==> src/rtl/dcc_packet_scheduler.sv <==
// DCC packet scheduler: estop > round-robin slots > idle; one SELECT cycle, then OFFER until pkt_ready.
// Latency: packet offered one cycle after SELECT; offer held indefinitely while pkt_ready is low.
module dcc_packet_scheduler #(
  parameter int         NUM_SLOTS  = 4,
  parameter int         REPEAT     = 3,
  parameter logic [7:0] IDLE_ADDR  = 8'hFF,
  parameter logic [7:0] IDLE_CMD   = 8'h00,
  parameter logic [7:0] ESTOP_ADDR = 8'h00,
  parameter logic [7:0] ESTOP_CMD  = 8'h41
) (
  input  logic                 clk,
  input  logic                 reset_n,
  input  logic                 wr_en,
  input  logic [1:0]           wr_slot,
  input  logic [7:0]           wr_addr,
  input  logic [7:0]           wr_cmd,
  input  logic                 estop,
  input  logic                 pkt_ready,
  output logic                 pkt_valid,
  output logic [7:0]           pkt_addr,
  output logic [7:0]           pkt_cmd,
  output logic                 pkt_is_idle,
  output logic [NUM_SLOTS-1:0] slot_busy,
  output logic [NUM_SLOTS-1:0] slot_done
);

  localparam int CW = (REPEAT < 1) ? 1 : $clog2(REPEAT + 1);
  localparam int PW = (NUM_SLOTS > 1) ? $clog2(NUM_SLOTS) : 1;

  typedef enum logic { SELECT, OFFER } state_t;
  typedef enum logic [1:0] { SRC_IDLE, SRC_ESTOP, SRC_SLOT } src_t;

  state_t                state_q, state_d;
  src_t                  src_q, sel_src;
  logic [PW-1:0]         rr_q, sel_q, pick, wr_idx;
  logic [7:0]            slot_addr_q [NUM_SLOTS];
  logic [7:0]            slot_cmd_q  [NUM_SLOTS];
  logic [CW-1:0]         slot_cnt_q  [NUM_SLOTS];
  logic [NUM_SLOTS-1:0]  slot_vld_q, done_q;
  logic [7:0]            pkt_addr_q, pkt_cmd_q, sel_addr, sel_cmd;
  logic                  found, xfer, wr_hit;

  assign xfer   = (state_q == OFFER) && pkt_ready;
  assign wr_hit = wr_en && (int'(wr_slot) < NUM_SLOTS);
  assign wr_idx = PW'(wr_slot);

  // Round-robin search starting at rr_q, wrapping to slot 0.
  always_comb begin
    int            idx;
    logic [PW-1:0] cand;
    found = 1'b0;
    pick  = '0;
    idx   = 0;
    cand  = '0;
    for (int i = 0; i < NUM_SLOTS; i++) begin
      idx  = (int'(rr_q) + i) % NUM_SLOTS;
      cand = PW'(idx);
      if (!found && slot_vld_q[cand]) begin
        found = 1'b1;
        pick  = cand;
      end
    end
  end

  always_comb begin
    sel_src  = SRC_IDLE;
    sel_addr = IDLE_ADDR;
    sel_cmd  = IDLE_CMD;
    if (estop) begin
      sel_src  = SRC_ESTOP;
      sel_addr = ESTOP_ADDR;
      sel_cmd  = ESTOP_CMD;
    end else if (found) begin
      sel_src  = SRC_SLOT;
      sel_addr = slot_addr_q[pick];
      sel_cmd  = slot_cmd_q[pick];
    end
  end

  always_comb begin
    state_d = state_q;
    case (state_q)
      SELECT:  state_d = OFFER;
      OFFER:   if (pkt_ready) state_d = SELECT;
      default: state_d = SELECT;
    endcase
  end

  always_ff @(posedge clk) begin
    if (!reset_n) begin
      state_q    <= SELECT;
      src_q      <= SRC_IDLE;
      rr_q       <= '0;
      sel_q      <= '0;
      slot_vld_q <= '0;
      done_q     <= '0;
      pkt_addr_q <= IDLE_ADDR;
      pkt_cmd_q  <= IDLE_CMD;
      for (int i = 0; i < NUM_SLOTS; i++) begin
        slot_addr_q[i] <= '0;
        slot_cmd_q[i]  <= '0;
        slot_cnt_q[i]  <= '0;
      end
    end else begin
      state_q <= state_d;
      done_q  <= '0;
      if (state_q == SELECT) begin
        pkt_addr_q <= sel_addr;
        pkt_cmd_q  <= sel_cmd;
        src_q      <= sel_src;
        sel_q      <= pick;
      end
      if (xfer && src_q == SRC_SLOT) begin
        rr_q <= (sel_q == PW'(NUM_SLOTS - 1)) ? '0 : sel_q + 1'b1;
        // A same-cycle host write to this slot takes precedence over the decrement.
        if (!(wr_hit && wr_idx == sel_q)) begin
          slot_cnt_q[sel_q] <= slot_cnt_q[sel_q] - CW'(1);
          if (slot_cnt_q[sel_q] == CW'(1)) begin
            slot_vld_q[sel_q] <= 1'b0;
            done_q[sel_q]     <= 1'b1;
          end
        end
      end
      if (wr_hit) begin
        slot_addr_q[wr_idx] <= wr_addr;
        slot_cmd_q[wr_idx]  <= wr_cmd;
        slot_cnt_q[wr_idx]  <= CW'(REPEAT);
        slot_vld_q[wr_idx]  <= 1'b1;
      end
    end
  end

  assign pkt_valid   = (state_q == OFFER);
  assign pkt_addr    = pkt_addr_q;
  assign pkt_cmd     = pkt_cmd_q;
  assign pkt_is_idle = (state_q == OFFER) && (src_q == SRC_IDLE);
  assign slot_busy   = slot_vld_q;
  assign slot_done   = done_q;

endmodule

==> config.mk <==
export PLATFORM = asap7
export DESIGN_NAME = dcc_packet_scheduler
export DESIGN_NICKNAME = d
export VERILOG_FILES = /design/src/rtl/dcc_packet_scheduler.sv
export SDC_FILE = /design/constraint.sdc
export NUM_CORES = 1
export LEC_CHECK = 0
export ABC_AREA = 1
export BUFFER_PORTS_ARGS = -buffer_cell BUFx2_ASAP7_75t_R
export CAP_MARGIN = 20
export CORE_MARGIN = 1
export CORE_UTILIZATION = 41
export CORNER = BC
export DETAILED_ROUTE_END_ITERATION = 8
export MAX_ROUTING_LAYER = M5
export PLACE_DENSITY_LB_ADDON = 0.3
export SLEW_MARGIN = 30
export SYNTH_ARGS = -nofsm -noshare
export SYNTH_HDL_FRONTEND = slang
export SYNTH_SLANG_ARGS = --single-unit
==> constraint.sdc <==
# times in ps, capacitances in fF
create_clock -name clk -period 633 [get_ports clk]
set_input_delay 63.3 -clock clk [delete_from_list [all_inputs] [get_ports clk]]
set_output_delay 63.3 -clock clk [all_outputs]
set_load 5 [all_outputs]
==> out/results.ini, run 1 <==
[routing]
drc=0
via_count=5470
wl_m3_um=787
wl_m4_um=122
wl_m2_um=635
first_pass_iters=4
viasPerCell=7.095
wl_um=1589
wl_per_cell_um=2.061
final_antenna_net_count=0
drt-initial-drc-count=166

[die]
fp.dieW_um=15.82
dieArea_um2=250.3
coreArea_um2=185.9
start_util=0.4214
top_level_ports=49
die_y_um=15.82
rows=50

[clock_tree]
cts-root-buf=BUFx4
tritoncts=done
hold_buffers=0
clk_latency_ps=52
path_clk_slew_ps=24
post-cts-setup-buffer-count=0
cts.sinks=105
ctsHtreeMaxLevel=3
cts_buffer_depth=2
numCtsBuffers=9
cts_resized=0

[run]
maxCapViolCount=0

[min_path]
hp-class=in2reg

[critical_path]
worstPathCellList=INVx3 -> NOR2x1 -> NOR2x1 -> NAND2x1 -> INVx1 -> NAND2x1 -> NOR2x2 -> NAND2x2 -> NAND2x2 -> INVx4 -> NAND2x1 -> NAND2x1 -> AOI21x1 -> OAI21x1
cpMostUsedCell=NAND2x1
path_class=reg2reg
cp.required_ps=672
cpLargestDelayFamily=simple AND/OR/NAND/NOR gates
crit_arrival_ps=484
path_max_fanout=33
end_kind=flop
critPathMaxStageDelay_ps=96
cpMaxStageDelayCell=DFFHQNx1
start_kind=flop
crit_buf_inv=3

[status]
status=finished, final reports clean

[global_route]
grt_pass1_wl_um=2493
grt_max_degree=67
track_usage=0.1025
grt_pass1_vias=4944
grt_overflow_total=0

[logic_synthesis]
avgSynthCellArea_um2=0.1218
synth-seq-cells=105
syn_nets=666
yosysWarnings=1
syn_area_um2=78.34
seq_area_frac_synth=0.3908
ys_types=28
syn_inst=643

[sta]
tightest_slew_ps=186.8
min_period_ps=445.1
finalHoldWorstSlack_ps=27.97
finalClockSkew_ps=2.804
setup-tns-final_ps=0
slew_headroom=0.4163
max_freq_mhz=2247
setup_violations=0
drv_slew=0
fin_ws_ps=187.9
rsz0062_at_grt=false
fin_crit_sh=0.7031
hold_viol_final=0

[cells_and_area]
post-route-util=0.4488
antenna_cells=0
layout.cells.non_filler=771
layout_common_cells=118 x INVx1, 105 x DFFHQNx1, 77 x NAND2x1
drive_gt1_frac=0.1714
final_area_um2=83.43
syn_to_final_growth_pct=6.496
final_common_cell=INVx1
nNetsFinal=691

[placement]
dp_hpwl_um=1074
dp_cells=757
gp_congestion=0.6630
place_area_um2=82.10
portBuffers=48
pre_cts_ws_ps=192.8

[power_and_ir_drop]
p_total_mw=0.5086
ir_drop_v=0.001563
powerDensity_nw_per_um2=6097
cellLeakagePower_nw=49.98

[metal layers]
metal	global-route usage	part of all wire	up-vias
M6	-	0	0
M3	0.1608	0.50	248
M5	0.02379	0.027	0
M4	0.01988	0.077	43
M7	-	0	-
M2	0.1780	0.40	3013
M1	-	-	2166
[worst register-to-register path: cells and delay by family (launching register included)]
family | cells | stage delay [ps]
AOI/OAI and AO/OA | 2 | 21
and+or+nand+nor | 9 | 239
DFF | 1 | 96
buffers and inverters | 3 | 79
[logic make-up (layout without fill, tap and decap cells)]
logic type | Yosys count | after routing | share of synthesized area
simple gates | 191 | 191 | 0.2345
buf+inv | 157 | 185 | 0.1046
flops | 105 | 105 | 0.3908
xor+xnor | 3 | 3 | 0.006142
compound gates | 187 | 187 | 0.2639
[cells in the mapped netlist]
library cell	n	area share
NOR2x1	49	0.055
OAI21x1	26	0.039
DFFHQNx1	105	0.39
AO221x1	3	0.0056
OA211x2	2	0.0030
NAND2x1	77	0.086
AOI21x1	52	0.077
XOR2x2	3	0.0061
OR3x1	2	0.0022
NAND2x2	4	0.0074
AO32x1	48	0.071
AO21x1	31	0.035
INVx1	118	0.066
BUFx6f	2	0.0037
INVx2	1	0.00074
AND3x1	22	0.025
AOI22x1	1	0.0019
INVx4	1	0.0011
NOR2x2	2	0.0037
AND2x2	12	0.013
BUFx3	3	0.0034
OR2x2	1	0.0011
BUFx2	30	0.028
NOR3x1	1	0.0020
INVx3	2	0.0019
OR4x1	5	0.0065
NAND3x1	16	0.033
OA21x2	24	0.031
[power by group]
group	internal (mW)	total, mW	leakage (nW)	switching, mW
combinational	0.0353	0.117	32.0	0.0820
sequential	0.260	0.267	17.0	0.00794
clock	0.0425	0.124	0.962	0.0813
total	0.337	0.509	50.0	0.171
[worst paths after layout]
kind,from,to,slack (ps),depth (start not counted)
max,rr_q[0],pkt_addr[7],188,14
min,wr_addr[5],slot_addr_q[0][5],28,2
max reg2reg,rr_q[0],pkt_addr[7],188,14
min reg2reg,slot_addr_q[2][7],slot_addr_q[2][7],45,2
[state kept, by name, indices dropped and copies added, names as in the netlist, 4 cells and up, named ones only]
register     cells
pkt_cmd          8
slot_done        4
pkt_addr         8
slot_cmd_q      32
slot_cnt_q       8
slot_busy        4
slot_addr_q     32
[area by class of cell]
type                       count  area [µm²]
clock buffer                  11       1.108
inverter                     122       5.453
multi-input combinational    381       39.53
fill                         961       102.5
timing repair buffer          49       3.587
sequential                   105       30.62
clock inverter                 3      0.2187
tap                          100       2.916
(Power assumes the default switching activity.)
==> run 2, diff against run 1 <==
Clock period 633 ps to 430 ps, I/O delays scaled along.
==> run 2 against run 1 <==
Sequential power increased by 48%. Final area increased by 2.1%. Global-route usage decreased by 0.053 points. Critical endpoint is now pkt_cmd[7]. Largest cell class unchanged. Largest power group unchanged. Highest routed layer unchanged.
==> out/results.ini, run 2 (synthesis results as in run 1) <==
[global_route]
grt_max_degree=36  ; was 67
grt_pass1_wl_um=2484  ; was 2493 µm
grt_pass1_vias=4989  ; was 4944
grt_overflow_total=0  ; unchanged
track_usage=0.1020  ; was 0.1025

[die]
coreArea_um2=185.9  ; unchanged
top_level_ports=49  ; unchanged
start_util=0.4214  ; unchanged
dieArea_um2=250.3  ; unchanged
fp.dieW_um=15.82  ; unchanged
rows=50  ; unchanged
die_y_um=15.82  ; unchanged

[sta]
finalClockSkew_ps=3.771  ; was 2.804 ps
min_period_ps=337.4  ; was 445.1 ps
rsz0062_at_grt=false  ; unchanged
setup-tns-final_ps=0  ; unchanged
slew_headroom=0.5239  ; was 0.4163
hold_viol_final=0  ; unchanged
tightest_slew_ps=152.4  ; was 186.8 ps
finalHoldWorstSlack_ps=8.166  ; was 27.97 ps
setup_violations=0  ; unchanged
drv_slew=0  ; unchanged
fin_crit_sh=0.7845  ; was 0.7031
max_freq_mhz=2964  ; was 2247 MHz

[critical_path]
reg2regPathDepth=13  ; was 14
start_kind=flop  ; unchanged
end_kind=flop  ; unchanged
cp.required_ps=468  ; was 672 ps
crit_arrival_ps=376  ; was 484 ps
path_class=reg2reg  ; unchanged
path_max_fanout=32  ; was 33

[routing]
drc=0  ; unchanged
final_antenna_net_count=0  ; unchanged
first_pass_iters=4  ; unchanged
viasPerCell=7.018  ; was 7.095
wl_per_cell_um=2.022  ; was 2.061 µm
wl_um=1569  ; was 1589 µm
via_count=5446  ; was 5470
drt-initial-drc-count=133  ; was 166

[power_and_ir_drop]
cellLeakagePower_nw=51.91  ; was 49.98 nW
powerDensity_nw_per_um2=10210  ; was 6097 nW/µm²
p_total_mw=0.8692  ; was 0.5086 mW
ir_drop_v=0.003409  ; was 0.001563 V

[cells_and_area]
syn_to_final_growth_pct=8.711  ; was 6.496%
antenna_cells=0  ; unchanged
layout.cells.non_filler=776  ; was 771
final_area_um2=85.16  ; was 83.43 µm²
multi_input_area_um2=39.53  ; unchanged
layout_common_cells=118 x INVx1, 105 x DFFHQNx1, 77 x NAND2x1  ; unchanged
nFillCells=929  ; was 961
regArea_um2=30.62  ; unchanged
top_regs=slot_addr_q x32, slot_cmd_q x32  ; unchanged
drive_gt1_frac=0.1775  ; was 0.1714
nNetsFinal=694  ; was 691
final_common_cell=INVx1  ; unchanged

[placement]
dp_hpwl_um=1070  ; was 1074 µm
gp_congestion=0.6472  ; was 0.6630
portBuffers=48  ; unchanged
place_area_um2=82.36  ; was 82.10 µm²
dp_cells=760  ; was 757

[clock_tree]
path_clk_slew_ps=24  ; about the same
cts.sinks=105  ; unchanged
post-cts-setup-buffer-count=0  ; unchanged
ctsHtreeMaxLevel=3  ; unchanged
tritoncts=done  ; unchanged
cts_buffer_depth=2  ; unchanged
cts_resized=0  ; unchanged
clk_latency_ps=50  ; was 52 ps
cts-root-buf=BUFx4  ; unchanged
numCtsBuffers=9  ; unchanged
hold_buffers=0  ; unchanged

[min_path]
hp-class=in2reg  ; unchanged
min_path_cells=2  ; unchanged

[run]
maxCapViolCount=0  ; unchanged

[status]
status=finished, final reports clean  ; unchanged

run 2: critical path, stage by stage, from the launching register on:
cell	delay (ps)
DFFHQNx1	68
BUFx3	34
NOR2x1	14
NOR2x1	17
NAND2x1	23
INVx1	11
NAND2x1	13
NOR2x2	13
NAND2x2	11
BUFx3	47
NAND3x1	15
AOI21x1	12
OAI21x1	10
AOI21x1	10
run 2: area by class of cell:
type                    count  share of cell area
clock buffers              16             0.03287
inverters                 122             0.06403
multi-input cells         381              0.4641
flip-flops and latches    105              0.3595
well taps                 100             0.03424
repair buffers             52             0.04520
run 2: worst paths after layout:
check                                 startpoint                to  slack, ps
worst min register to register  slot_cmd_q[1][6]  slot_cmd_q[1][6]         45
worst max-delay path                     rr_q[0]        pkt_cmd[7]         93
worst min-delay path                   wr_cmd[1]  slot_cmd_q[2][1]          8
worst max register to register           rr_q[0]        pkt_cmd[7]         93
run 2: metrics by stage:
stage | utilization | setup WS, ps
2_1_floorplan | - | 164.1
3_3_place_gp | 0.4431 | 102.5
3_5_place_dp | 0.4431 | 97.96
4_1_cts | 0.4581 | 96.87
5_1_grt | 0.4581 | 81.41
6_report | 0.4581 | 92.64
run 2: power by group:
part	leakage (nW)	switching (mW)	internal, mW
logic	32.3	0.121	0.0525
registers	17.0	0.0115	0.382
clock network	2.55	0.125	0.177
run 2: metal layers:
layer | part of all wire | up-vias | GRT usage | wire length (µm)
M1 | - | 2174 | - | -
M2 | 0.40 | 2981 | 0.1784 | 626
M3 | 0.49 | 248 | 0.1596 | 774
M4 | 0.080 | 43 | 0.02115 | 125
M5 | 0.027 | 0 | 0.02098 | 43
M6 | 0 | 0 | - | 0
M7 | 0 | - | - | 0
==> run 3, diff against run 2 <==
Settings changed: ABC_AREA 1 to 0.
Clock period 430 ps to 290 ps, I/O delays scaled along.
==> run 3 against run 2 <==
Hold slack lost 1.9 ps. Critical path type is now reg2out. Sequential share of layout area grew 3.2 points. Cell count shrank 6.8%. Critical path depth shrank 10. Register-to-register slack lost 35 ps. Critical endpoint is now pkt_is_idle.
==> out/results.ini, run 3 <==
[power_and_ir_drop]
ir_drop_v=0.003962  ; was 0.003409 V
powerDensity_nw_per_um2=14570  ; was 10210 nW/µm²
cellLeakagePower_nw=49.41  ; was 51.91 nW

[clock_tree]
path_clk_slew_ps=22  ; was 24 ps
cts-root-buf=BUFx4  ; unchanged
ctsHtreeMaxLevel=3  ; unchanged
post-cts-setup-buffer-count=0  ; unchanged
cts.sinks=105  ; unchanged
hold_buffers=1  ; was 0
tritoncts=done  ; unchanged
cts_resized=0  ; unchanged
clk_latency_ps=50  ; about the same
cts_buffer_depth=2  ; unchanged
numCtsBuffers=9  ; unchanged

[critical_path]
crit_arrival_ps=211  ; was 376 ps
worstPathCellList=INVx1 -> AND3x1 -> BUFx2  ; was BUFx3 -> NOR2x1 -> NOR2x1 -> NAND2x1 -> INVx1 -> NAND2x1 -> NOR2x2 -> NAND2x2 -> BUFx3 -> NAND3x1 -> AOI21x1 -> OAI21x1 -> AOI21x1
cp.required_ps=261  ; was 468 ps
start_kind=flop  ; unchanged
cpMaxStageDelayCell=DFFHQNx1  ; unchanged
path_max_fanout=16  ; was 32
critPathMaxStageDelay_ps=59  ; was 68 ps
path_class=reg2out  ; was reg2reg
end_kind=output pin  ; was flop
cpLargestDelayFamily=buffers and inverters  ; was simple AND/OR/NAND/NOR gates
crit_buf_inv=2  ; was 3

[sta]
finalClockSkew_ps=3.226  ; was 3.771 ps
drv_slew=0  ; unchanged
tightest_slew_ps=132.9  ; was 152.4 ps
setup-tns-final_ps=0  ; unchanged
slew_headroom=0.5845  ; was 0.5239
rsz0062_at_grt=false  ; unchanged
fin_ws_ps=49.58  ; was 92.64 ps
hold_viol_final=0  ; unchanged
min_period_ps=240.4
setup_violations=0  ; unchanged
fin_crit_sh=0.8290
max_freq_mhz=4159

[logic_synthesis]
yosys-top-cells-area=DFFHQNx1 42%, AND3x1 12%, AO21x1 11%  ; was DFFHQNx1 39%, NAND2x1 8.6%, AOI21x1 7.7%
yosysTopAreaCell=DFFHQNx1  ; unchanged
syn_inst=596  ; was 643
seq_area_frac_synth=0.4241  ; was 0.3908
synth_top_area_frac=0.4241  ; was 0.3908
yosys_most_used_dff=DFFHQNx1  ; unchanged
synth-seq-cells=105  ; unchanged
async_flop_share=0  ; unchanged
avgSynthCellArea_um2=0.1211  ; was 0.1218 µm²
synth_most_common_cell=INVx1  ; unchanged
syn_area_um2=72.20  ; was 78.34 µm²
yosysWarnings=1  ; unchanged
ys_types=27  ; was 28
syn_nets=619  ; was 666
synth_common_cells=110 x INVx1, 105 x DFFHQNx1, 95 x AND3x1  ; was 118 x INVx1, 105 x DFFHQNx1, 77 x NAND2x1

[die]
rows=48  ; was 50
dieArea_um2=233.2  ; was 250.3 µm²
top_level_ports=49  ; unchanged
coreArea_um2=171.5  ; was 185.9 µm²
start_util=0.4211  ; was 0.4214
die_y_um=15.27  ; was 15.82 µm
fp.dieW_um=15.27  ; was 15.82 µm

[placement]
gp_congestion=0.5729  ; was 0.6472
portBuffers=48  ; unchanged
pre_cts_ws_ps=59.29  ; was 97.96 ps
dp_hpwl_um=1051  ; was 1070 µm
dp_cells=706  ; was 760

[cells_and_area]
final_common_cell=INVx1  ; unchanged
nFillCells=896  ; was 929
regArea_um2=30.62  ; unchanged
drive_gt1_frac=0.2153  ; was 0.1775
top_regs=slot_addr_q x32, slot_cmd_q x32  ; unchanged
antenna_cells=0  ; unchanged
multi_input_area_um2=33.30  ; was 39.53 µm²
nNetsFinal=645  ; was 694
layout.cells.non_filler=723  ; was 776
post-route-util=0.4561  ; was 0.4581
layout_common_cells=110 x INVx1, 105 x DFFHQNx1, 95 x AND3x1  ; was 118 x INVx1, 105 x DFFHQNx1, 77 x NAND2x1
syn_to_final_growth_pct=8.320  ; was 8.711%

[routing]
wl_per_cell_um=2.083  ; was 2.022 µm
drt-initial-drc-count=172  ; was 133
via_count=5177  ; was 5446
final_antenna_net_count=0  ; unchanged
wl_m4_um=128  ; was 125 µm
viasPerCell=7.160  ; was 7.018
drc=0  ; unchanged
wl_m3_um=750  ; was 774 µm
wl_m2_um=596  ; was 626 µm
first_pass_iters=4  ; unchanged
wl_um=1506  ; was 1569 µm

[global_route]
grt_overflow_total=0  ; unchanged
grt_max_degree=58  ; was 36
track_usage=0.1030  ; was 0.1020
grt_pass1_wl_um=2342  ; was 2484 µm
grt_pass1_vias=4811  ; was 4989

[run]
maxCapViolCount=0  ; unchanged

[status]
status=finished, final reports clean  ; unchanged

[min_path]
hp-class=in2reg  ; unchanged

-- run 3: cell types whose count changed after synthesis, moves of 12 or more --
| cell | change |
|---|---|
| NOR2x1 | -43 |
| AO221x1 | +19 |
| OAI21x1 | -15 |
| OA211x2 | +28 |
| OA21x2 | -12 |
| NAND3x1 | -16 |
| AO32x1 | -45 |
| AO21x1 | +58 |
| AND3x1 | +73 |
| AOI21x1 | -45 |
| NAND2x1 | -55 |
-- run 3: logic make-up after synthesis --
logic type                after synthesis  synth area share
DFF                                   105            0.4241
xor gates and xnor gates                3          0.006664
AOI/OAI and AO/OA                     181            0.2674
and+or+nand+nor                       153            0.1872
buffers and inverters                 154            0.1147
-- run 3: power by group --
part           leakage, nW  total (mW)  switching [mW]  internal [mW]
Sequential            17.0       0.583          0.0152          0.567
Clock                 1.87       0.370           0.183          0.187
Combinational         30.5       0.187           0.108         0.0794
-- run 3: path summary, 6_finish.rpt --
check	depth (start not counted)	end	slack (ps)	start
setup / recovery	3	pkt_is_idle	50	pkt_valid
hold / removal	3	slot_cmd_q[0][7]	6	wr_cmd[7]
setup reg to reg	6	pkt_cmd[5]	58	slot_busy[1]
hold reg to reg	1	slot_cnt_q[2][1]	37	slot_cnt_q[2][1]
-- run 3: layer usage --
metal,part of all wire,GRT usage
M6,0,-
M5,0.021,0.01644
M4,0.085,0.02405
M7,0,-
M2,0.40,0.1836
M3,0.50,0.1597
-- run 3: final cells by class --
cell class                 instances  share of cell area
sequential                       105              0.3915
clock buffer                      14             0.02629
multi-input combinational        337              0.4258
inverter                         111             0.06227
timing repair buffer              58             0.05649
clock inverter                     2            0.001864
tap                               96             0.03579
-- run 3: tightest hold or removal path, stage by stage --
cell and delay [ps]:
BUFx2 10, AND3x1 15, AO21x1 15
-- run 3: through the flow --
stage	power, mW	cell area, µm²	hold WS (ps)
2_1_floorplan	0.7641	72.20	35.10
3_3_place_gp	0.7895	75.93	36.41
3_5_place_dp	0.7914	75.93	36.39
4_1_cts	1.144	78.21	5.042
5_1_grt	1.166	78.21	3.725
6_report	1.140	78.21	6.221
